===== src/rtl/muldiv_unit_pkg.sv =====
// Shared definitions for the iterative RV32M multiply/divide unit.
//   - funct3 / funct7 codes of the M extension
//   - FSM state encoding
//   - helpers deciding which operands are treated as signed
package muldiv_unit_pkg;

    localparam logic [2:0] F3_MUL    = 3'b000;
    localparam logic [2:0] F3_MULH   = 3'b001;
    localparam logic [2:0] F3_MULHSU = 3'b010;
    localparam logic [2:0] F3_MULHU  = 3'b011;
    localparam logic [2:0] F3_DIV    = 3'b100;
    localparam logic [2:0] F3_DIVU   = 3'b101;
    localparam logic [2:0] F3_REM    = 3'b110;
    localparam logic [2:0] F3_REMU   = 3'b111;

    localparam logic [6:0] F7_MULDIV = 7'b0000001;

    typedef enum logic [1:0] {
        MD_IDLE = 2'd0,
        MD_CALC = 2'd1,
        MD_FIX  = 2'd2,
        MD_DONE = 2'd3
    } md_state_e;

    // funct3[2] separates the divide group from the multiply group.
    function automatic logic is_div(input logic [2:0] f3);
        return f3[2];
    endfunction

    // rs1 is signed for MULH, MULHSU, DIV and REM.
    function automatic logic signed_a(input logic [2:0] f3);
        logic s;
        case (f3)
            F3_MULH, F3_MULHSU, F3_DIV, F3_REM: s = 1'b1;
            default:                            s = 1'b0;
        endcase
        return s;
    endfunction

    // rs2 is signed for MULH, DIV and REM.
    function automatic logic signed_b(input logic [2:0] f3);
        logic s;
        case (f3)
            F3_MULH, F3_DIV, F3_REM: s = 1'b1;
            default:                 s = 1'b0;
        endcase
        return s;
    endfunction

endpackage


===== src/rtl/muldiv_unit_if.sv =====
// Request/response bundle between the EX stage and the multiply/divide unit.
//   valid_i / flush_i : op present / abort from the pipeline
//   funct3_i          : M-extension operation select
//   op_a_i / op_b_i   : forwarded rs1 / rs2 values
//   busy_o / stall_o  : unit occupied / freeze front end
//   done_o / result_o : one-cycle completion pulse with result
interface muldiv_unit_if #(
    parameter int unsigned XLEN = 32
);
    logic            valid_i;
    logic            flush_i;
    logic [2:0]      funct3_i;
    logic [XLEN-1:0] op_a_i;
    logic [XLEN-1:0] op_b_i;
    logic            busy_o;
    logic            stall_o;
    logic            done_o;
    logic [XLEN-1:0] result_o;

    modport master (
        output valid_i, flush_i, funct3_i, op_a_i, op_b_i,
        input  busy_o, stall_o, done_o, result_o
    );

    modport slave (
        input  valid_i, flush_i, funct3_i, op_a_i, op_b_i,
        output busy_o, stall_o, done_o, result_o
    );
endinterface


===== src/rtl/muldiv_unit_negate.sv =====
// Conditional two's-complement negation, used both to take operand magnitudes
// and to restore the sign of the final product / quotient / remainder.
//   val_i : input value
//   neg_i : 1 = negate, 0 = pass through
//   val_o : result
module muldiv_unit_negate #(
    parameter int unsigned W = 32
) (
    input  logic [W-1:0] val_i,
    input  logic         neg_i,
    output logic [W-1:0] val_o
);
    assign val_o = neg_i ? (~val_i + W'(1)) : val_i;
endmodule


===== src/rtl/muldiv_unit.sv =====
// Iterative RV32M multiply/divide unit sitting beside the EX-stage ALU.
// One bit per cycle: shift-add multiply, restoring divide. Operands are
// converted to magnitudes at accept and the sign is restored in FIX.
//   clk   : clock, rising edge
//   rst   : synchronous active-high reset
//   md_io : request/response bundle (slave side)
module muldiv_unit
    import muldiv_unit_pkg::*;
#(
    parameter int unsigned XLEN = 32
) (
    input  logic         clk,
    input  logic         rst,
    muldiv_unit_if.slave md_io
);
    localparam int unsigned      CntW    = $clog2(XLEN);
    localparam logic [CntW-1:0]  CntLast = CntW'(XLEN - 1);
    localparam logic [XLEN-1:0]  AllOnes = {XLEN{1'b1}};
    localparam logic [XLEN-1:0]  MinNeg  = {1'b1, {(XLEN-1){1'b0}}};

    md_state_e         state_q;
    logic [CntW-1:0]   cnt_q;
    logic [2:0]        funct3_q;
    logic              sign_a_q;
    logic              sign_b_q;
    logic [XLEN-1:0]   a_abs_q;
    logic [XLEN-1:0]   b_abs_q;
    logic [2*XLEN-1:0] prod_q;   // {high accumulator, remaining multiplier bits}
    logic [XLEN-1:0]   rem_q;
    logic [XLEN-1:0]   quot_q;   // dividend bits shift out, quotient bits shift in
    logic [XLEN-1:0]   result_q;

    // ---------------------------------------------------------------- accept
    logic            accept;
    logic            sign_a_in;
    logic            sign_b_in;
    logic [XLEN-1:0] a_abs_in;
    logic [XLEN-1:0] b_abs_in;
    logic            div_by_zero;
    logic            div_ovf;
    logic            special;
    logic [XLEN-1:0] special_result;

    assign accept    = (state_q == MD_IDLE) && md_io.valid_i && !md_io.flush_i;
    assign sign_a_in = signed_a(md_io.funct3_i) & md_io.op_a_i[XLEN-1];
    assign sign_b_in = signed_b(md_io.funct3_i) & md_io.op_b_i[XLEN-1];

    muldiv_unit_negate #(.W(XLEN)) u_abs_a (
        .val_i (md_io.op_a_i),
        .neg_i (sign_a_in),
        .val_o (a_abs_in)
    );

    muldiv_unit_negate #(.W(XLEN)) u_abs_b (
        .val_i (md_io.op_b_i),
        .neg_i (sign_b_in),
        .val_o (b_abs_in)
    );

    // Divide by zero and signed overflow finish without iterating.
    assign div_by_zero = is_div(md_io.funct3_i) && (md_io.op_b_i == '0);
    assign div_ovf     = md_io.funct3_i[2] && !md_io.funct3_i[0] &&
                         (md_io.op_a_i == MinNeg) && (md_io.op_b_i == AllOnes);
    assign special     = div_by_zero || div_ovf;

    always_comb begin
        special_result = '0;
        if (div_by_zero) begin
            special_result = md_io.funct3_i[1] ? md_io.op_a_i : AllOnes;
        end else if (div_ovf) begin
            special_result = md_io.funct3_i[1] ? '0 : MinNeg;
        end
    end

    // ------------------------------------------------------------- iteration
    logic [XLEN:0]     mul_sum;
    logic [2*XLEN-1:0] prod_step;
    logic [XLEN:0]     div_shift;
    logic [XLEN:0]     div_trial;
    logic [XLEN-1:0]   rem_step;
    logic [XLEN-1:0]   quot_step;

    always_comb begin
        // Multiply: add |a| to the high half when the current multiplier bit
        // is set, then shift the whole accumulator right by one.
        mul_sum   = {1'b0, prod_q[2*XLEN-1:XLEN]} + {1'b0, {XLEN{prod_q[0]}} & a_abs_q};
        prod_step = {mul_sum, prod_q[XLEN-1:1]};

        // Divide: bring in the next dividend bit and try subtracting |b|;
        // the extra top bit of the trial is the borrow.
        div_shift = {rem_q, quot_q[XLEN-1]};
        div_trial = div_shift - {1'b0, b_abs_q};
        if (!div_trial[XLEN]) begin
            rem_step  = div_trial[XLEN-1:0];
            quot_step = {quot_q[XLEN-2:0], 1'b1};
        end else begin
            rem_step  = div_shift[XLEN-1:0];
            quot_step = {quot_q[XLEN-2:0], 1'b0};
        end
    end

    // ------------------------------------------------------------ sign fixup
    logic [2*XLEN-1:0] prod_fix;
    logic [XLEN-1:0]   quot_fix;
    logic [XLEN-1:0]   rem_fix;
    logic [XLEN-1:0]   fix_result;

    muldiv_unit_negate #(.W(2*XLEN)) u_fix_prod (
        .val_i (prod_q),
        .neg_i (sign_a_q ^ sign_b_q),
        .val_o (prod_fix)
    );

    muldiv_unit_negate #(.W(XLEN)) u_fix_quot (
        .val_i (quot_q),
        .neg_i (sign_a_q ^ sign_b_q),
        .val_o (quot_fix)
    );

    // Remainder takes the sign of the dividend.
    muldiv_unit_negate #(.W(XLEN)) u_fix_rem (
        .val_i (rem_q),
        .neg_i (sign_a_q),
        .val_o (rem_fix)
    );

    always_comb begin
        fix_result = '0;
        if (funct3_q[2]) begin
            fix_result = funct3_q[1] ? rem_fix : quot_fix;
        end else if (funct3_q[1:0] == 2'b00) begin
            fix_result = prod_fix[XLEN-1:0];
        end else begin
            fix_result = prod_fix[2*XLEN-1:XLEN];
        end
    end

    // ------------------------------------------------------------------- FSM
    always_ff @(posedge clk) begin
        if (rst) begin
            state_q  <= MD_IDLE;
            cnt_q    <= '0;
            funct3_q <= '0;
            sign_a_q <= 1'b0;
            sign_b_q <= 1'b0;
            a_abs_q  <= '0;
            b_abs_q  <= '0;
            prod_q   <= '0;
            rem_q    <= '0;
            quot_q   <= '0;
            result_q <= '0;
        end else begin
            unique case (state_q)
                MD_IDLE: begin
                    if (accept) begin
                        funct3_q <= md_io.funct3_i;
                        sign_a_q <= sign_a_in;
                        sign_b_q <= sign_b_in;
                        a_abs_q  <= a_abs_in;
                        b_abs_q  <= b_abs_in;
                        cnt_q    <= '0;
                        prod_q   <= {{XLEN{1'b0}}, b_abs_in};
                        rem_q    <= '0;
                        quot_q   <= a_abs_in;
                        if (special) begin
                            result_q <= special_result;
                            state_q  <= MD_DONE;
                        end else begin
                            state_q  <= MD_CALC;
                        end
                    end
                end
                MD_CALC: begin
                    if (md_io.flush_i) begin
                        state_q <= MD_IDLE;
                    end else begin
                        if (funct3_q[2]) begin
                            rem_q  <= rem_step;
                            quot_q <= quot_step;
                        end else begin
                            prod_q <= prod_step;
                        end
                        cnt_q <= cnt_q + CntW'(1);
                        if (cnt_q == CntLast) begin
                            state_q <= MD_FIX;
                        end
                    end
                end
                MD_FIX: begin
                    if (md_io.flush_i) begin
                        state_q <= MD_IDLE;
                    end else begin
                        result_q <= fix_result;
                        state_q  <= MD_DONE;
                    end
                end
                MD_DONE: begin
                    // Result already committed; flush no longer applies.
                    state_q <= MD_IDLE;
                end
                default: begin
                    state_q <= MD_IDLE;
                end
            endcase
        end
    end

    // --------------------------------------------------------------- outputs
    assign md_io.busy_o   = (state_q != MD_IDLE);
    assign md_io.done_o   = (state_q == MD_DONE);
    assign md_io.result_o = result_q;
    assign md_io.stall_o  = accept || (state_q == MD_CALC) || (state_q == MD_FIX);

endmodule


===== src/flat_wrapper.sv =====
// flat-port wrapper written by rule: the top's interface ports become plain ports
module muldiv_unit_flat import muldiv_unit_pkg::*;
#(
    parameter int unsigned XLEN = 32
)
  (clk, rst, md_io_valid_i, md_io_flush_i, md_io_funct3_i, md_io_op_a_i, md_io_op_b_i, md_io_busy_o, md_io_stall_o, md_io_done_o, md_io_result_o);
  muldiv_unit_if #(.XLEN(XLEN)) md_io_i ();
  input  logic clk;
  input  logic rst;
  input wire logic [$bits(md_io_i.valid_i)-1:0] md_io_valid_i;
  input wire logic [$bits(md_io_i.flush_i)-1:0] md_io_flush_i;
  input wire logic [$bits(md_io_i.funct3_i)-1:0] md_io_funct3_i;
  input wire logic [$bits(md_io_i.op_a_i)-1:0] md_io_op_a_i;
  input wire logic [$bits(md_io_i.op_b_i)-1:0] md_io_op_b_i;
  output wire logic [$bits(md_io_i.busy_o)-1:0] md_io_busy_o;
  output wire logic [$bits(md_io_i.stall_o)-1:0] md_io_stall_o;
  output wire logic [$bits(md_io_i.done_o)-1:0] md_io_done_o;
  output wire logic [$bits(md_io_i.result_o)-1:0] md_io_result_o;
  assign md_io_i.valid_i = md_io_valid_i;
  assign md_io_i.flush_i = md_io_flush_i;
  assign md_io_i.funct3_i = md_io_funct3_i;
  assign md_io_i.op_a_i = md_io_op_a_i;
  assign md_io_i.op_b_i = md_io_op_b_i;
  assign md_io_busy_o = md_io_i.busy_o;
  assign md_io_stall_o = md_io_i.stall_o;
  assign md_io_done_o = md_io_i.done_o;
  assign md_io_result_o = md_io_i.result_o;
  muldiv_unit #(.XLEN(XLEN)) u_core (.clk(clk), .rst(rst), .md_io(md_io_i));
endmodule

===== config.mk =====
export PLATFORM = asap7
export DESIGN_NAME = muldiv_unit_flat
export DESIGN_NICKNAME = d
export VERILOG_FILES = /design/src/rtl/muldiv_unit_pkg.sv /design/src/rtl/muldiv_unit_if.sv /design/src/rtl/muldiv_unit_negate.sv /design/src/rtl/muldiv_unit.sv /design/src/flat_wrapper.sv
export SDC_FILE = /design/constraint.sdc
export NUM_CORES = 1
export LEC_CHECK = 0
export BUFFER_PORTS_ARGS = -buffer_cell BUFx2_ASAP7_75t_R
export CAP_MARGIN = 10
export CORE_UTILIZATION = 40
export CORNER = WC
export DETAILED_ROUTE_END_ITERATION = 10
export GPL_TIMING_DRIVEN = 1
export PLACE_DENSITY = 0.54
export RECOVER_POWER = 100
export SLEW_MARGIN = 15
export SYNTH_ARGS = -nofsm -noshare
export SYNTH_HDL_FRONTEND = slang
export SYNTH_SLANG_ARGS = --single-unit

===== constraint.sdc =====
# times in ps, capacitances in fF
create_clock -name clk -period 1195 [get_ports clk]
set_clock_uncertainty 10 [all_clocks]
set_input_delay 59.75 -clock clk [delete_from_list [all_inputs] [get_ports clk]]
set_output_delay 59.75 -clock clk [all_outputs]
set_load 5 [all_outputs]

-- Yosys cells after proc, flatten, opt, wreduce, memory -nomap -nowiden
Cells that the tools add are included.
- bits in registers: 236
- input port bits: 71
- output and inout port bits: 35
- logic and storage cells: 111
- $add $sub $neg: 8
- reduce and logical (&&, ||, !) cells: 25
- equal/unequal tests: 17
- bitwise gates (word level): 9
- muxes and demuxes: 41
- operators with widths (operator ; number):
    32-bit two-way mux ; 21
    64-bit two-way mux ; 4
    32-bit one-hot mux with 2 select lines ; 3
    32-bit by 1-bit adder with 32-bit output (second input constant) ; 4
    32-bit inverter ; 4
    64-bit one-hot mux with 2 select lines ; 1
    64-bit by 1-bit adder with 64-bit output (second input constant) ; 1
    32-bit equality test (second input constant) ; 2
    64-bit inverter ; 1
    32-bit by 32-bit adder with 33-bit output ; 1
    33-bit by 32-bit subtractor with 33-bit output ; 1
    32-bit AND ; 1
    32-bit zero test ; 1
    4-bit AND reduction ; 3
    2-bit two-way mux ; 5
    5-bit two-way mux ; 2
    5-bit one-hot mux with 2 select lines ; 1
    2-bit one-hot mux with 4 select lines ; 1
    3-bit equality test (second input constant) ; 2
    1-bit logical AND ; 6
    2-bit by 1-bit inequality test with 1-bit output (second input constant) ; 3
    2-bit inequality test (second input constant) ; 3
    2-bit nonzero test ; 3
    5-bit by 1-bit adder with 5-bit output (second input constant) ; 1
    16 further kinds ; 25

-- Depth between registers and ports, before layout
Gate-level depths: netlist of run 1.
- depth in word-level cells: 9
- mapped depth: 20

-- Cells and area by module
From an unflattened synthesis of run 1, not the netlist that was laid out.
- cells, all modules: 2989
- area total of the unflattened synthesis: 355.533 sq um
- by module, submodules not included (module ; cells each ; area an instance (sq um) ; seq. area each (sq um) ; instances):
    muldiv_unit ; 2315 ; 274.571 ; 68.818 ; 1
    muldiv_unit_negate at u_core.u_abs_a ... ; 108 ; 13.195 ; 0.000 ; 4
    muldiv_unit_negate at u_core.u_fix_prod ; 242 ; 28.183 ; 0.000 ; 1

-- Worst setup path before layout of run 1
Ideal clock, no wire load.
- path type: register to register
- start point: register u_core.prod_q[0]
- end point: register u_core.prod_q[63]
- setup time: 27.6 ps
- clock period less this slack: 1019.4 ps
- stages on the path, launching flop included: 21
- buffers on the path: 8
- setup slack: 175.6 ps
- data required time: 1157.4 ps
- arrival time: 981.8 ps
- cell sequence: DFFHQNx1 -> BUFx2 -> BUFx2 -> BUFx2 -> BUFx2 -> BUFx2 -> BUFx2 -> BUFx2 -> NOR2x1 -> FAx1 -> OR2x2 -> MAJx2 -> OA21x2 -> OA21x2 -> OR5x1 -> AO31x2 -> OAI21x1 -> AO21x1 -> AND3x1 -> OA211x2 -> BUFx2
- cells in the longest elaborated chain, start to end: 5
- RTL lines (item ; RTL line ; source):
    start: declaration ; muldiv_unit.sv:28 ; logic [2*XLEN-1:0] prod_q;
    start signal: assignment ; muldiv_unit.sv:162 ; prod_q <= {{XLEN{1'b0}}, b_abs_in};
    start signal: assignment ; muldiv_unit.sv:181 ; prod_q <= prod_step;
    32-bit AND ; muldiv_unit.sv:86 ; mul_sum = {1'b0, prod_q[2*XLEN-1:XLEN]} + {1'b0, {XLEN{prod_q[0]}} & a_abs_q};
    32-bit by 32-bit adder with 33-bit output ; muldiv_unit.sv:86 ;
    64-bit two-way mux ; muldiv_unit.sv:177 ; if (funct3_q[2]) begin
    64-bit two-way mux ; muldiv_unit.sv:174 ; if (md_io.flush_i) begin
    64-bit one-hot mux with 2 select lines ; muldiv_unit.sv:153 ; unique case (state_q)
Every way passes these cells. The select of a mux whose other input is x is not followed.
A chain may end at the register's enable or synchronous reset.

-- Final worst setup path of run 1
- start point: register u_core.prod_q[0]
- end point: register u_core.prod_q[60]
Same word-level chain as after synthesis.

==> results.json, run 1 <==
{
  "p_leak_uw": 4.45,
  "finalSetupViolations": 0,
  "n_antenna_cell": 0,
  "synth-compound-area-share_pct": 28.6,
  "timing.slew.headroom_pct": -49.9,
  "dp_hpwl_um": 7410,
  "synth_top_area_share_pct": 21.2,
  "die_w_um": 30.5,
  "worstMarginPinSlew_ps": 480,
  "crit_type": "reg2reg",
  "cts_buffer_depth": 3,
  "core_um2": 805,
  "violations": "slew limit",
  "syn_nets": 2815,
  "cts_buffers": 18,
  "clk_pin_slew_ps": 22,
  "m2_length_um": 3850,
  "drv_cap": 0,
  "drtIter0Drc": 692,
  "gr-total-overflow": 0,
  "synthArstFlopShare_pct": 0,
  "fin_setup_tns_ps": 0,
  "wl_m4_um": 1010,
  "busiest_layer": "M2",
  "vias": 25600,
  "grt_use_m4_pct": 3.58,
  "r2r_end": "u_core.prod_q[60]$_SDFFE_PP0P_",
  "grt.total_usage_pct": 11.9,
  "synth_area_per_cell_um2": 0.118,
  "rsz0062_at_grt": "false",
  "ys_ff_latch": 236,
  "fin_crit_ps": 974,
  "hold_viol_final": 0,
  "grt_pass1_wl_um": 13700,
  "min_from": "md_io_op_b_i[8]",
  "cts_tree": "built",
  "ctsRootBufferMaster": "BUFx8",
  "synth_fa_ha_area_share_pct": 1.79,
  "gr-usage-m3_pct": 23.9,
  "reg2regPathDepth": 11,
  "r2r_slack_ps": 221,
  "timing.final.ws_setup_ps": 221,
  "synthesis.area_um2": 324,
  "dieArea_um2": 928,
  "dp.cells": 2812,
  "period_share_pct": 81.5,
  "synth_area_leader_cell": "DFFHQNx1",
  "drt-total-wl_um": 9620,
  "cp-start-kind": "register",
  "dr_wl_m3_um": 4590,
  "startpoint": "u_core.prod_q[0]$_SDFFE_PP0P_",
  "cts_setup_buffers": 0,
  "status": "complete, but fails checks",
  "area_growth_pct": 0.684,
  "yosys.cell_types.count": 37,
  "boundaryPins": 106,
  "synth_comb_area_leader": "compound AO/OA/AOI/OAI gates",
  "initial_core_util_pct": 40.2,
  "fin_cells": 2861,
  "grt_use_m2_pct": 28.8,
  "yosysSeqAreaShare_pct": 21.2,
  "nNetsFinal": 2659,
  "min_path_cells": 4,
  "slew_viol_final": 144,
  "post_drt_via_cell_ratio": 8.95,
  "dp_slack_ps": 302,
  "timing.hold.ws_ps": 6.10,
  "port-buffer-count": 105,
  "crit_path_max_fanout": 48,
  "insertion_delay_ps": 129,
  "avgRoutedWirePerCell_um": 3.36,
  "placementRows": 105,
  "drt-pass1-iter-count": 4,
  "ant_nets": 0,
  "ys.flop_type": "DFFHQNx1",
  "drive_gt1_share_pct": 42.3,
  "cts.sinks": 236,
  "hold_end": "u_core.b_abs_q[8]$_SDFFE_PP0P_",
  "ys_top_cells_by_area": "DFFHQNx1, XNOR2x2, BUFx2, OA211x2, AO21x1",
  "synth_common_cells": "BUFx2, DFFHQNx1, XNOR2x2",
  "cts-resized-gates": 0,
  "synth_xor_xnor_area_share_pct": 14.3,
  "yosysWarnings": 1,
  "gp_congestion": 0.645,
  "r2r-start": "u_core.prod_q[0]$_SDFFE_PP0P_",
  "power.density_mw_per_mm2": 1810,
  "cp_data_required_time_ps": 1280,
  "endpoint_kind": "register",
  "peakVddDrop_v": 0.000864,
  "drcViolationCount": 0,
  "crit_arrival_ps": 1060,
  "synthSimpleGateAreaFrac_pct": 24.3,
  "htreeDepth": 1,
  "cts_hold_buf": 17,
  "hp-class": "in2reg",
  "syn_inst": 2742,
  "max_freq_ghz": 1.03,
  "grt_max_degree": 82,
  "yosysMostFrequentCell": "BUFx2",
  "grt_pass1_vias": 21800,
  "dieHeight_um": 30.5
}
==> per-layer routing <==
metal,share of wire [%],vias up
M7,0.11,-
M6,0.010,2
M5,1.5,5
M4,11,101
M3,48,1558
M2,40,14600
M1,-,9330
==> per-stage QoR <==
step / cell area (um^2) / util, % / power (uW)
floorplan: 324 / - / 397
global placement: 318 / 39.4 / 426
detailed placement: 318 / 39.5 / 427
CTS: 326 / 40.5 / 590
global route: 326 / 40.5 / 606
finish: 326 / 40.5 / 592
==> placed cells by master (no fill, tap or decap), types with 61 or more instances in the layout <==
cell type and n:
AO21x1 203, OAI21x1 67, INVx1 162, BUFx2 150
XNOR2x2 230, AND3x1 137, OR2x2 81, OA211x2 180
DFFHQNx1 232, AND4x1 61, OR3x1 186, NAND2x1 114
NOR2x1 70, OA21x2 143, AND2x2 147
==> report_power, final <==
part	internal (uW)	total [uW]	leakage [uW]	switching [uW]
Sequential	200	220	0.623	19.3
Clock	89.7	167	0.147	76.8
Combinational	101	205	3.68	99.8
==> how the worst max path moves through the flow <==
stage | endpoint | cells past startpoint
5_1_grt | u_core.prod_q[60]$_SDFFE_PP0P_ | 11
4_1_cts | u_core.rem_q[5]$_SDFFE_PP0P_ | 11
3_5_place_dp | u_core.rem_q[5]$_SDFFE_PP0P_ | 11
2_1_floorplan | u_core.prod_q[63]$_SDFFE_PP0P_ | 20
3_3_place_gp | u_core.rem_q[5]$_SDFFE_PP0P_ | 13
6_report | u_core.prod_q[60]$_SDFFE_PP0P_ | 11
==> cell type report <==
type | instances | area (um^2)
timing repair buffer | 155 | 11.7
clock inverter | 5 | 0.583
sequential | 236 | 68.9
tap | 263 | 7.67
fill | 4061 | 479
inverter | 167 | 7.41
clock buffer | 27 | 6.50
multi-input combinational | 2008 | 223
==> cell families (layout without fill, tap and decap cells) <==
logic type | after synthesis | after routing
simple gates | 868 | 868
compound gates | 809 | 809
buf+inv | 498 | 354
xor+xnor | 288 | 288
flops | 236 | 236
fa+ha+maj | 43 | 43
==> state kept, by name, indices dropped and copies added, names as in the netlist <==
signal / count
u_core.sign_b_q: 1
u_core.quot_q: 32
u_core.b_abs_q: 32
u_core.a_abs_q: 32
u_core.md_io.result_o: 32
u_core.sign_a_q: 1
u_core.rem_q: 32
u_core.funct3_q: 3
u_core.state_q: 2
u_core.prod_q: 64
u_core.cnt_q: 5
==> critical path: stages (launching register included) <==
cell and delay [ps]:
DFFHQNx3 186, BUFx2 197, NOR3x1 85, OR4x1 86, OR3x1 50, OA31x2 43
OA211x2 58, OA22x2 48, OA22x2 52, OA21x2 41, XOR2x2 41, OAI22x1 20
Note: power is estimated with default switching activity, not from simulation.
==> run 2, diff against run 1 <==
- clock period: 1195 -> 929 ps (I/O delays scaled with it)
==> run 2 against run 1 <==
- the flow still finishes with violations (slew limit)
- hold slack improved by 0.43 ps
- cell count increased by 1.4%
- sequential power up 28%
- sequential share of layout area shrank 0.27 points
==> results.json, run 2 (synthesis results as in run 1) <==
{
  "status": "complete, but fails checks",
  "violations": "slew limit",
  "avgRoutedWirePerCell_um": 3.36,
  "grt_max_degree": 61,
  "drt-total-wl_um": 9760,
  "crit_path_max_fanout": 51,
  "final_common_cell": "DFFHQNx1",
  "drcViolationCount": 0,
  "hold_viol_final": 0,
  "final_cell_mix": "DFFHQNx1, XNOR2x2, AO21x1",
  "cts_setup_buffers": 0,
  "initial_core_util_pct": 40.2,
  "worstMarginPinSlew_ps": 460,
  "crit_type": "reg2reg",
  "nNetsFinal": 2700,
  "vias": 25800,
  "fin_crit_ps": 852,
  "area_growth_pct": 2.00,
  "gp_congestion": 0.620,
  "largest_reg_flops": 64,
  "grt_pass1_vias": 22300,
  "finalSetupViolations": 0,
  "gr-total-overflow": 0,
  "cts-resized-gates": 0,
  "max_freq_ghz": 1.17,
  "cp_data_required_time_ps": 1014,
  "core_um2": 805,
  "top_register": "u_core.prod_q",
  "drv_cap": 0,
  "endpoint_kind": "register",
  "cp-start-kind": "register",
  "fillers": 4121,
  "cts.sinks": 236,
  "dieArea_um2": 928,
  "slew_viol_final": 117,
  "path_buf_inv": 3,
  "cts_buffers": 18,
  "cts_hold_buf": 51,
  "cts_buffer_depth": 3,
  "ctsRootBufferMaster": "BUFx8",
  "fin_setup_tns_ps": 0,
  "boundaryPins": 106,
  "post_drt_via_cell_ratio": 8.91,
  "path_delay_family": "buffers and inverters",
  "port-buffer-count": 105,
  "ant_nets": 0,
  "drt-pass1-iter-count": 6,
  "dieHeight_um": 30.5,
  "grt_pass1_wl_um": 14000,
  "hp-class": "in2reg",
  "timing.slew.headroom_pct": -43.8,
  "peakVddDrop_v": 0.00136,
  "drtIter0Drc": 665,
  "rsz0062_at_grt": "false",
  "drive_gt1_share_pct": 43.2,
  "post-route-util_pct": 41.0,
  "htreeDepth": 1,
  "insertion_delay_ps": 129,
  "slowest_delay_ps": 152,
  "grt.total_usage_pct": 12.1,
  "period_share_pct": 91.7,
  "dp_hpwl_um": 7520,
  "crit_path_cell_trace": "BUFx5, BUFx2, NOR2x1, XNOR2x2, AND2x2, INVx1, OA21x2, NOR2x1, AOI221x1, OA21x2, XNOR2x2, OAI22x1",
  "n_antenna_cell": 0,
  "clk_pin_slew_ps": 23,
  "power.density_mw_per_mm2": 2370,
  "cts_tree": "built",
  "p_leak_uw": 4.52,
  "die_w_um": 30.5,
  "crit_arrival_ps": 937,
  "crit_slowest_cell": "BUFx2",
  "placementRows": 105
}
[run 2: changes by cell type in the layout (fill, tap and decap cells not counted), sizes merged]
| cell | delta |
|---|---|
| CKINVDC | +2 |
| INV | -4 |
| BUF | +43 |
[run 2: power by group]
| part | internal [uW] | leakage (uW) | switching, uW |
|---|---|---|---|
| combinational | 132 | 3.73 | 131 |
| sequential | 257 | 0.623 | 24.0 |
| clock | 135 | 0.168 | 98.0 |
| total | 525 | 4.52 | 253 |
[run 2: layout make-up]
class	instances	area [um^2]	share of cell area (%)
well taps	263	7.67	2.32
multi-input cells	2008	223	67.6
clock buffers	29	7.55	2.29
repair buffers	196	14.7	4.46
clock inverters	3	0.773	0.234
inverters	167	7.41	2.24
flip-flops and latches	236	68.9	20.8
[run 2: final timing paths]
kind / start / to / slack, ps / cells after the start
min: md_io_op_a_i[2] / u_core.quot_q[2]$_SDFFE_PP0P_ / 7 / 4
max reg2reg: u_core.prod_q[0]$_SDFFE_PP0P_ / u_core.prod_q[62]$_SDFFE_PP0P_ / 77 / 12
max: u_core.prod_q[0]$_SDFFE_PP0P_ / u_core.prod_q[62]$_SDFFE_PP0P_ / 77 / 12
min reg2reg: u_core.md_io.result_o[7]$_SDFFE_PP0P_ / u_core.md_io.result_o[7]$_SDFFE_PP0P_ / 77 / 1
[run 2: stage by stage]
stage	setup WS, ps	cell area, um^2	hold WS [ps]	instances	power, uW
5_1_grt	55.6	330	2.95	2902	801
4_1_cts	140	330	0.569	2898	779
6_report	77.3	330	6.54	2902	782
3_5_place_dp	121	318	76.0	2815	548
3_3_place_gp	127	318	76.5	2815	547
2_1_floorplan	0.261	324	62.9	2742	510
[run 2: tightest hold or removal path: stages]
cell      delay (ps)
BUFx2             26
XNOR2x2           38
OA211x2           38
AOI211x1          14
[run 2: routing by layer]
metal  vias up  routed length [um]  GRT usage [%]
M7           -                   0              0
M6           0                   4              0
M5           6                 150           1.28
M4         122                1090           3.75
M3        1689                4650           24.2
M2       14600                3870           29.6
M1        9412                   -              -
==> run 3, diff against run 2 <==
- CTS_BUF_LIST: not set -> BUFx4_ASAP7_75t_R
==> run 3 against run 2 <==
- the run still ends with slew limit unresolved
- sequential share of layout area down 0.45 points
- hold slack better by 5.9 ps
- combinational power up 3%
- non-clock buffer count up 98
- cell count up 5.4%
- setup slack better by 2.4 ps
- clock power down 8.6%
- critical path type unchanged
==> results.json, run 3 (synthesis results as in run 1) <==
{
  "status": "complete, but fails checks",
  "violations": "slew limit",
  "die_w_um": 30.5,
  "slowest_delay_ps": 152,
  "grt_pass1_wl_um": 14300,
  "dp_hpwl_um": 7520,
  "ant_nets": 0,
  "endpoint_kind": "register",
  "slew_viol_final": 117,
  "dieHeight_um": 30.5,
  "crit_path_max_fanout": 51,
  "cp-start-kind": "register",
  "placementRows": 105,
  "insertion_delay_ps": 152,
  "cts.sinks": 236,
  "grt.total_usage_pct": 12.5,
  "boundaryPins": 106,
  "worstMarginPinSlew_ps": 451,
  "period_share_pct": 91.4,
  "crit_slowest_cell": "BUFx2",
  "min_path_cells": 5,
  "cts_buffer_depth": 3,
  "crit_path_cell_trace": "BUFx5, BUFx2, NOR2x1, XNOR2x2, AND2x2, INVx1, OA21x2, NOR2x1, AOI221x1, OA21x2, XNOR2x2, OAI22x1",
  "top_register": "u_core.prod_q",
  "port-buffer-count": 105,
  "finalSetupViolations": 0,
  "fillers": 4173,
  "timing.slew.headroom_pct": -41.1,
  "dieArea_um2": 928,
  "fin_crit_ps": 849,
  "dp.cells": 2815,
  "hold_viol_final": 0,
  "post_drt_via_cell_ratio": 8.67,
  "initial_core_util_pct": 40.2,
  "power_uw": 768,
  "gr-total-overflow": 0,
  "hp-class": "in2reg",
  "combPwrFrac_pct": 35.6,
  "p_sw_uw": 258,
  "fin_cells": 3059,
  "nNetsFinal": 2829,
  "drt-total-wl_um": 10000,
  "reg2regPathDepth": 12,
  "avgRoutedWirePerCell_um": 3.27,
  "final_cell_mix": "BUFx2, DFFHQNx1, XNOR2x2",
  "area_growth_pct": 4.25,
  "vias": 26500,
  "max_freq_ghz": 1.18,
  "drcViolationCount": 0,
  "clk_pin_slew_ps": 26,
  "r2r_slack_ps": 80,
  "crit_arrival_ps": 960,
  "gp_congestion": 0.620,
  "cts_buffers": 49,
  "grt_pass1_vias": 23100,
  "power_frac_seq_pct": 36.6,
  "peakVddDrop_v": 0.000726,
  "cp_data_required_time_ps": 1039,
  "drtIter0Drc": 636,
  "rsz0062_at_grt": "false",
  "cts-resized-gates": 0,
  "drt-pass1-iter-count": 4,
  "timing.hold.ws_ps": 12.5,
  "drive_gt1_share_pct": 46.4,
  "swShare_pct": 33.7,
  "final_common_cell": "BUFx2",
  "p_int_uw": 505,
  "crit_type": "reg2reg",
  "drv_cap": 0,
  "placed_area_um2": 318,
  "stdcell_area_um2": 338,
  "cts_tree": "built",
  "htreeDepth": 2,
  "p_leak_uw": 4.58,
  "fin_setup_tns_ps": 0,
  "core_um2": 805,
  "largest_reg_flops": 64,
  "ctsRootBufferMaster": "BUFx4",
  "power.density_mw_per_mm2": 2270,
  "grt_max_degree": 61,
  "n_antenna_cell": 0,
  "clkPwrFrac_pct": 27.7
}
run 3: cell count changes in the layout (fill, tap and decap cells not counted):
cell / before / now
BUFx4: 1 / 73
BUFx24: 2 / 0
BUFx16f: 16 / 0
CKINVDCx6p67: 1 / 0
BUFx2: 190 / 284
BUFx8: 3 / 0
CKINVDCx10: 1 / 0
BUFx4f: 2 / 1
INVx2: 4 / 22
BUFx10: 3 / 0
run 3: through the flow:
step                      setup WS, ps  util, %
after floorplan                  0.261        -
after global placement             127     39.5
after detailed placement           121     39.5
after CTS                          141     41.8
after global routing              59.6     41.9
final                             79.6     41.9
run 3: final timing paths:
path,startpoint,endpoint
worst max-delay path,u_core.prod_q[0]$_SDFFE_PP0P_,u_core.prod_q[62]$_SDFFE_PP0P_
worst min-delay path,md_io_op_b_i[1],u_core.prod_q[1]$_SDFFE_PP0P_
worst max register to register,u_core.prod_q[0]$_SDFFE_PP0P_,u_core.prod_q[62]$_SDFFE_PP0P_
worst min register to register,u_core.md_io.result_o[7]$_SDFFE_PP0P_,u_core.md_io.result_o[7]$_SDFFE_PP0P_
run 3: what timing repair did:
| action | CTS | global route |
|---|---|---|
| setup endpoints to repair | 0 | 0 |
| endpoints found under the hold margin | 143 | 11 |
| hold buffers | 139 | 10 |
| setup buffers | 0 | 0 |
run 3: final cells by class:
type                       instances  area, um^2  area share, %
clock inverter                    19        1.12          0.332
inverter                         167        7.41           2.19
multi-input combinational       2008         223           66.2
sequential                       236        68.9           20.4
clock buffer                      72        7.35           2.18
tap                              263        7.67           2.27
timing repair buffer             294        21.9           6.48
run 3: power groups by stage:
stage	Combinational, uW	Clock [uW]	Sequential, uW
detailed placement	259	0	289
global route	282	226	282
CTS	269	214	281
global placement	258	0	289
floorplan	232	0	278
finish	274	213	281
run 3: worst max-delay path: cells and delay by family, from the launching register on:
| kind | cells | cell delay, ps |
|---|---|---|
| buffers and inverters | 3 | 263 |
| AOI/OAI and AO/OA | 4 | 141 |
| and+or+nand+nor | 3 | 134 |
| DFF | 1 | 120 |
| xor gates and xnor gates | 2 | 105 |
run 3: layer usage:
metal  global-route usage, %  routed length, um  part of all wire [%]
M2                      29.8               3900                    39
M3                      24.7               4720                    47
M4                      4.53               1190                    12
M5                      1.79                191                   1.9
M6                         0                  2                 0.020
M7                         0                  0                     0
